--- src/rtl/alu_chunked_seq.sv ---
// Sequential chunked ALU: AND/OR/ADD/SUB/SLT over WIDTH-bit operands, CHUNK bits per clock, LSB first.
// The ripple carry is held in a register between chunks; valid/ready handshake on input and output.
module alu_chunked_seq #(
  parameter int WIDTH = 8,
  parameter int CHUNK = 2
) (
  input  logic             clk,
  input  logic             rst_n,
  input  logic             in_valid,
  output logic             in_ready,
  input  logic [WIDTH-1:0] a,
  input  logic [WIDTH-1:0] b,
  input  logic [2:0]       op,
  output logic             out_valid,
  input  logic             out_ready,
  output logic [WIDTH-1:0] result,
  output logic             cout,
  output logic             overflow,
  output logic             zero
);

  localparam int NCH = WIDTH / CHUNK;
  localparam int CW  = (NCH > 1) ? $clog2(NCH) : 1;

  generate
    if (WIDTH < 2 || CHUNK < 1 || (WIDTH % CHUNK) != 0) begin : g_bad_params
      $error("alu_chunked_seq: WIDTH must be >= 2 and a multiple of CHUNK");
    end
  endgenerate

  // FIN is the finishing cycle that applies SLT/illegal-op fix-ups, giving NCH+1 latency.
  typedef enum logic [1:0] {S_IDLE, S_RUN, S_FIN, S_DONE} state_t;

  state_t r_state;
  state_t w_state_next;

  logic [WIDTH-1:0] r_a;
  logic [WIDTH-1:0] r_b;
  logic [2:0]       r_op;
  logic             r_carry;
  logic [CW-1:0]    r_cnt;
  logic [WIDTH-1:0] r_result;
  logic             r_cout;
  logic             r_ovf;
  logic             r_zero;
  logic             r_slt_bit;

  logic [CHUNK-1:0] w_bb;
  logic [CHUNK-1:0] w_sum;
  logic [CHUNK-1:0] w_and;
  logic [CHUNK-1:0] w_or;
  logic [CHUNK:0]   w_c;
  logic [CHUNK-1:0] w_res_chunk;
  logic [WIDTH-1:0] w_res_ext;
  logic [WIDTH-1:0] w_final;
  logic             w_legal;
  logic             w_arith;
  logic             w_is_slt;
  logic             w_last;
  logic             w_ovf_chunk;

  // Operands shift right each RUN cycle, so the active chunk is always the low CHUNK bits.
  assign w_c[0] = r_carry;
  generate
    for (genvar gi = 0; gi < CHUNK; gi++) begin : g_bit
      assign w_bb[gi]   = r_b[gi] ^ r_op[2];
      assign w_sum[gi]  = r_a[gi] ^ w_bb[gi] ^ w_c[gi];
      assign w_c[gi+1]  = (r_a[gi] & w_bb[gi]) | (w_c[gi] & (r_a[gi] ^ w_bb[gi]));
      assign w_and[gi]  = r_a[gi] & r_b[gi];
      assign w_or[gi]   = r_a[gi] | r_b[gi];
    end
  endgenerate

  always_comb begin
    w_res_chunk = w_sum;
    case (r_op[1:0])
      2'b00:   w_res_chunk = w_and;
      2'b01:   w_res_chunk = w_or;
      default: w_res_chunk = w_sum;
    endcase
  end

  assign w_legal     = (r_op == 3'b000) || (r_op == 3'b001) || (r_op == 3'b010) ||
                       (r_op == 3'b110) || (r_op == 3'b111);
  assign w_arith     = w_legal && r_op[1];
  assign w_is_slt    = (r_op == 3'b111);
  assign w_last      = (r_cnt == CW'(NCH - 1));
  assign w_ovf_chunk = w_c[CHUNK-1] ^ w_c[CHUNK];
  assign w_res_ext   = WIDTH'(w_res_chunk);

  always_comb begin
    w_final = r_result;
    if (!w_legal) begin
      w_final = '0;
    end else if (w_is_slt) begin
      w_final = WIDTH'(r_slt_bit);
    end
  end

  always_comb begin
    w_state_next = r_state;
    case (r_state)
      S_IDLE:  if (in_valid) w_state_next = S_RUN;
      S_RUN:   if (w_last) w_state_next = S_FIN;
      S_FIN:   w_state_next = S_DONE;
      S_DONE:  if (out_ready) w_state_next = S_IDLE;
      default: w_state_next = S_IDLE;
    endcase
  end

  always_ff @(posedge clk or negedge rst_n) begin
    if (!rst_n) begin
      r_state <= S_IDLE;
    end else begin
      r_state <= w_state_next;
    end
  end

  always_ff @(posedge clk or negedge rst_n) begin
    if (!rst_n) begin
      r_a       <= '0;
      r_b       <= '0;
      r_op      <= '0;
      r_carry   <= 1'b0;
      r_cnt     <= '0;
      r_result  <= '0;
      r_cout    <= 1'b0;
      r_ovf     <= 1'b0;
      r_zero    <= 1'b0;
      r_slt_bit <= 1'b0;
    end else begin
      case (r_state)
        S_IDLE: begin
          if (in_valid) begin
            r_a     <= a;
            r_b     <= b;
            r_op    <= op;
            r_carry <= op[2];
            r_cnt   <= '0;
          end
        end
        S_RUN: begin
          r_a      <= r_a >> CHUNK;
          r_b      <= r_b >> CHUNK;
          r_carry  <= w_c[CHUNK];
          r_cnt    <= r_cnt + CW'(1);
          // Result fills from the top; after NCH shifts chunk 0 sits at the LSBs.
          r_result <= (r_result >> CHUNK) | (w_res_ext << (WIDTH - CHUNK));
          if (w_last) begin
            r_cout    <= w_arith & w_c[CHUNK];
            r_ovf     <= w_arith & w_ovf_chunk;
            r_slt_bit <= w_sum[CHUNK-1] ^ w_ovf_chunk;
          end
        end
        S_FIN: begin
          r_result <= w_final;
          r_zero   <= (w_final == '0);
        end
        default: ;
      endcase
    end
  end

  assign in_ready  = (r_state == S_IDLE);
  assign out_valid = (r_state == S_DONE);
  assign result    = r_result;
  assign cout      = r_cout;
  assign overflow  = r_ovf;
  assign zero      = r_zero;

endmodule

--- config.mk ---
export PLATFORM = ihp-sg13g2
export DESIGN_NAME = alu_chunked_seq
export DESIGN_NICKNAME = d
export VERILOG_FILES = /design/src/rtl/alu_chunked_seq.sv
export SDC_FILE = /design/constraint.sdc
export NUM_CORES = 1
export LEC_CHECK = 0
export BUFFER_PORTS_ARGS = -buffer_cell sg13g2_buf_2
export CORE_MARGIN = 17
export CORE_UTILIZATION = 45
export CTS_BUF_LIST = sg13g2_buf_16
export DETAILED_ROUTE_END_ITERATION = 7
export PLACE_DENSITY = 0.76
export SYNTH_ARGS = -nofsm -noshare
export SYNTH_HDL_FRONTEND = slang
export SYNTH_SLANG_ARGS = --single-unit
--- constraint.sdc ---
create_clock -name clk -period 1.2 [get_ports clk]
set_input_delay 0.12 -clock clk [delete_from_list [all_inputs] [get_ports clk]]
set_output_delay 0.12 -clock clk [all_outputs]
set_load 0.02 [all_outputs]
==> run_results.csv, run 1 <==
group,metric,value,unit
yosys,yosys_warnings,1,
timing,tns,0,ns
placement,portBuffers,35,
yosys,syn_area,3714,um^2
status,outcome,"finished, final reports clean",
global_route,grt_max_degree,9,
timing,slew_violations,0,
routing,vias_per_cell,5.966,
routing,drc,0,
global_route,grt_antenna_before_repair,0,
routing,route.metal3.wl,2833,um
finish,final_nets,316,
power_and_ir_drop,power_density,1377,nW/um^2
clock_network,numCtsBuffers,9,
timing,worstMarginPinSlew,0.3361,ns
timing,period_needed,1.070,ns
clock_network,cts_root_buf,"buf_16",
clock_network,htreeDepth,3,
clock_network,cts_tree,"built",
setup_path,slowest_delay,0.25,ns
floorplan,die_w,124.9,um
timing,slew_headroom,86.60,%
global_route,grt_pass1_vias,1803,
yosys,synth_area_leaders,"dfrbpq_1, o21ai_1, nand2_1",
floorplan,design.core.area,7845,um^2
routing,metal4_length,288,um
timing,fin_skew,0.002120,ns
routing,routedLengthmetal2,3416,um
routing,totalWireLength,6544,um
power_and_ir_drop,ir_drop,13.66,mV
placement,place.gp.congestion,0.4735,
timing,fanout_violations,0,
placement,dp_hpwl,5067,um
setup_path,start_kind,"register",
timing,finalSetupViolCount,0,
yosys,yosys-top-cells-count,"dfrbpq_1, o21ai_1, nand2_1, a21oi_1, and2_1",
setup_path,crit_path_end_kind,"register",
setup_path,cp_data_required_time,1.24,ns
yosys,netlist_instances,237,
finish,antenna_cells,0,
yosys,synthesis.nets,260,
routing,topRoutingLayerUsed,"Metal5",
floorplan,die_h,124.9,um
setup_path,crit_type,"register to register",
timing,finalCritPeriodShare,89.18,%
routing,avgRoutedWirePerCell,22.18,um
setup_path,cp_data_arrival_time,1.11,ns
setup_path,cp_max_fo,8,
timing,hold_viol_final,0,
clock_network,cts_buffer_depth,2,
global_route,grt_util_all_layers,5.986,%
power_and_ir_drop,power,0.006147,W
timing,clock.fmax,934.5,MHz
clock_network,insertion_delay,0.16,ns
hold_path,hp-class,"primary input to register",
setup_path,crit_buf_inv,1,
yosys,synth_seq_area_share,47.49,%
setup_path,slowest_stage,"dfrbpq_1",
clock_network,clk_pin_slew,0.02,ns
routing,route.vias.total,1760,
timing,rsz0062_at_grt,"false",
floorplan,initial_utilization,47.34,%
clock_network,cts_setup_buffers,0,
routing,drtIter0Drc,135,
yosys,ys_ff_latch,36,
clock_network,cts_resized,0,
floorplan,rows,23,
setup_path,path_cells,"buf_2 > xor2_1 > a21oi_1 > nand2b_1 > a221oi_1 > a21o_1",
routing,route.antenna.remaining_nets,0,
routing,first_pass_iters,4,
yosys,yosysTopAreaCell,"dfrbpq_1",
yosys,synthFlopType,"dfrbpq_1",
finish,layout-drive-gt1-share,17.97,%
setup_path,cpLargestDelayFamily,"compound AO/OA/AOI/OAI gates",
global_route,gr-total-overflow,0,
yosys,synth_top_area_share,47.49,%
floorplan,die_area,15590,um^2
clock_network,holdBufCountCts,0,
floorplan,io_pins,36,
floorplan,tapCellCount,0,
yosys,yosysMostFrequentCell,"dfrbpq_1",
power_and_ir_drop,p_leak,236.3,nW
job,cap_violations,0,
finish,fillers,446,
yosys,yosysUniqueCellTypes,27,
clock_network,cts.sinks,36,
global_route,grt_pass1_wl,10480,um
finish,synthToLayoutAreaGrowth,20.22,%
yosys,syn_avg_cell_area,15.67,um^2
[layer usage]
metal   up-vias  global-route usage, %
Metal3       37                  9.472
Metal2      760                  15.10
Metal5        -                      0
Metal1      961                      -
Metal4        2                0.09169
[through the flow]
step	instances	util (%)	hold slack [ns]	instance area [um^2]	setup slack (ns)
finish	295	56.91	0.1279	4465	0.1299
global route	295	56.91	0.1306	4465	0.04672
detailed placement	282	51.43	0.2758	4035	0.1474
CTS	295	56.91	0.1178	4465	0.1412
global placement	282	51.43	0.2704	4035	0.1659
floorplan	237	-	0.2156	3714	0.3192
[layout make-up]
class                      instances  area [um^2]  area share (%)
sequential                        36         1764           39.50
multi-input combinational        173         1682           37.67
timing repair buffer              63        533.4           11.95
clock buffer                       9        408.2           9.143
inverter                          10        56.25           1.260
clock inverter                     4        21.77          0.4876
[worst min-delay path, cell delays in order]
cell and delay, ns:
buf_2 0.06, nand2_1 0.03, o21ai_1 0.04
[placed cells by master, fill, tap and decap left out, drive strengths merged]
| master | n |
|---|---|
| buf | 72 |
| dfrbpq | 36 |
| o21ai | 31 |
| nand2 | 27 |
| a21oi | 21 |
| and2 | 18 |
| nor2 | 14 |
| inv | 14 |
| a21o | 10 |
| nor3 | 9 |
| a22oi | 9 |
| mux2 | 6 |
| xor2 | 4 |
| nand3b | 4 |
| nand2b | 3 |
| xnor2 | 3 |
| a221oi | 3 |
| nand3 | 3 |
| nor2b | 3 |
| nand4 | 2 |
| nor4 | 2 |
| or2 | 1 |
[state kept, by name, indices dropped and copies added, names as in the netlist, 2 cells and up]
signal	flops
r_b	8
r_state	2
result	8
r_op	3
r_cnt	2
r_a	8
[path summary, 6_finish.rpt]
kind	cells past startpoint	to	start	slack [ns]
max	6	overflow	r_op[2]	0.13
min	3	r_op[0]	op[0]	0.13
max reg2reg	6	overflow	r_op[2]	0.13
min reg2reg	2	r_a[4]	r_a[4]	0.28
max in group asynchronous	2	cout	rst_n	0.72
min in group asynchronous	1	r_a[4]	rst_n	0.20
[logic make-up (layout without fill, tap and decap cells)]
family / after synthesis / count (layout) / share of synthesized area, %
xor gates and xnor gates: 7 / 7 / 2.736
muxes: 6 / 6 / 2.931
and+or+nand+nor: 86 / 86 / 19.69
DFF: 36 / 36 / 47.49
buffers and inverters: 28 / 86 / 7.231
AOI/OAI and AO/OA: 74 / 74 / 19.92
[power breakdown]
group          internal, W  total, W  switching [W]
Combinational     0.000903   0.00200        0.00110
Sequential         0.00234   0.00264       0.000296
Clock              0.00110   0.00151       0.000410
Total              0.00434   0.00615        0.00181
No activity file was read; power rests on OpenSTA's default activity.
==> run 2: changes to the inputs <==
--- a/config.mk
+++ b/config.mk
@@ -6,6 +6,8 @@
 export NUM_CORES = 1
 export LEC_CHECK = 0
 export BUFFER_PORTS_ARGS = -buffer_cell sg13g2_buf_2
+export CAP_MARGIN = 5
+export CORE_ASPECT_RATIO = 0.5
 export CORE_MARGIN = 17
 export CORE_UTILIZATION = 45
 export CTS_BUF_LIST = sg13g2_buf_16
==> run 2 against run 1 <==
Effect of this change:
- hold slack worse by 0.0060 ns
- non-clock buffer count up 3
- combinational power is 3% higher
- final cell count rose by 1.0%
- sequential cell count stayed put
- die area rose by 2.4%
- utilization grew 1.1 points
- critical path depth unchanged
- design area is 0.65% higher
- clock power hardly changed
==> run_results.csv, run 2 (synthesized netlist as in run 1, its figures left out) <==
group,metric,value,unit
routing,vias_per_cell,6.289,
clock_network,htreeDepth,3,
finish,instances_no_fill,298,
setup_path,cp_max_fo,5,
placement,place.gp.congestion,0.4769,
timing,hold_viol_final,0,
routing,first_pass_iters,4,
setup_path,crit-reg2reg-launch,"r_op[2]",
hold_path,hp-class,"primary input to register",
finish,layout-drive-gt1-share,16.44,%
clock_network,cts_setup_buffers,0,
floorplan,initial_utilization,47.92,%
global_route,gr-total-overflow,0,
floorplan,rows,16,
routing,drtIter0Drc,123,
routing,metal4_length,410,um
placement,portBuffers,35,
timing,finalCritPeriodShare,91.74,%
floorplan,die_w,162.5,um
global_route,grt_max_degree,9,
timing,rsz0062_at_grt,"false",
routing,route.antenna.remaining_nets,0,
finish,final_common_cell,"buf_2",
placement,placement.cell_area,4064,um^2
global_route,grt_pass1_vias,1883,
floorplan,die_area,15960,um^2
floorplan,design.core.area,7751,um^2
clock_network,cts_resized,0,
routing,route.vias.total,1874,
routing,drc,0,
timing,tns,0,ns
timing,period_needed,1.101,ns
placement,dp_hpwl,5535,um
routing,routedLengthmetal2,3701,um
setup_path,r2r_end,"result[6]",
timing,slew_violations,0,
floorplan,tapCellCount,0,
timing,clock.fmax,908.4,MHz
global_route,grt_pass1_wl,11730,um
timing,fin_skew,0.001380,ns
power_and_ir_drop,power_density,1387,nW/um^2
routing,totalWireLength,7174,um
clock_network,holdBufCountCts,0,
routing,avgRoutedWirePerCell,24.07,um
global_route,grt_antenna_before_repair,0,
finish,synthToLayoutAreaGrowth,21.01,%
clock_network,clk_pin_slew,0.02,ns
floorplan,die_h,98.24,um
hold_path,min-delay-start,"op[0]",
routing,route.metal3.wl,3048,um
clock_network,numCtsBuffers,9,
clock_network,cts_root_buf,"buf_16",
setup_path,cp_data_arrival_time,1.14,ns
setup_path,r2r_cells,6,
finish,layout_common_cells,"buf_2, dfrbpq_1, o21ai_1, buf_1, nand2_1",
global_route,grt_util_all_layers,6.509,%
power_and_ir_drop,ir_drop,8.677,mV
finish,final_nets,319,
hold_path,min_path_cells,3,
timing,worstMarginPinSlew,0.2404,ns
clock_network,cts_buffer_depth,2,
floorplan,io_pins,36,
finish,final_area,4494,um^2
placement,dp_cells,285,
clock_network,cts.sinks,36,
timing,finalSetupViolCount,0,
power_and_ir_drop,p_leak,230.6,nW
setup_path,crit_type,"register to register",
placement,dp_worst_setup_slack,0.1048,ns
setup_path,crit_path_end_kind,"register",
power_and_ir_drop,power,0.006234,W
status,outcome,"finished, final reports clean",
hold_path,min_to,"r_op[0]",
clock_network,cts_tree,"built",
clock_network,insertion_delay,0.16,ns
finish,antenna_cells,0,
timing,fanout_violations,0,
job,cap_violations,0,
setup_path,cp_data_required_time,1.24,ns
timing,slew_headroom,90.41,%
setup_path,rrSetupSlack,0.1,ns
setup_path,start_kind,"register",
timing,finalWorstSetupSlack,0.09912,ns
## run 2: cell types whose count changed in the layout (fill, tap and decap cells not counted), sizes merged
cell	delta
buf	+3
## run 2: layout make-up
| class | instances | area [um^2] |
|---|---|---|
| clock buffers | 9 | 408.2 |
| clock inverters | 4 | 21.77 |
| fillers | 432 | 3257 |
| inverters | 10 | 56.25 |
| multi-input cells | 173 | 1682 |
| flip-flops and latches | 36 | 1764 |
| repair buffers | 66 | 562.5 |
## run 2: critical path: stages (launching register included)
cell and delay (ns):
dfrbpq_1 0.22, buf_1 0.14, mux2_1 0.15, nand2_1 0.11, nor2_1 0.11, nor2_1 0.10, a21o_1 0.15
## run 2: worst max-delay path by stage
stage,from,endpoint,slack [ns],depth (start not counted)
after floorplan,r_op[2],result[6],0.32,6
after global placement,r_state[0],r_a[0],0.16,6
after detailed placement,r_state[0],r_a[0],0.10,6
after CTS,r_state[0],r_a[0],0.11,6
after global routing,r_op[2],result[6],0.008,6
final,r_op[2],result[6],0.1,6
## run 2: power by group
part           internal (W)  total [W]  switching (W)
Clock               0.00110    0.00150       0.000404
Sequential          0.00234    0.00267       0.000325
Combinational      0.000930    0.00207        0.00114
Total               0.00437    0.00623        0.00187
## run 2: stage by stage
step	utilization [%]	hold WS (ns)
6_report	57.98	0.1219
5_1_grt	57.98	0.1271
4_1_cts	57.98	0.1080
3_5_place_dp	52.43	0.2826
3_3_place_gp	52.43	0.2728
2_1_floorplan	-	0.2156
## run 2: per-layer routing
layer	part of all wire (%)	GRT usage, %
Metal4	5.7	0.02977
Metal3	42	9.628
Metal5	0.18	0
Metal2	52	17.45
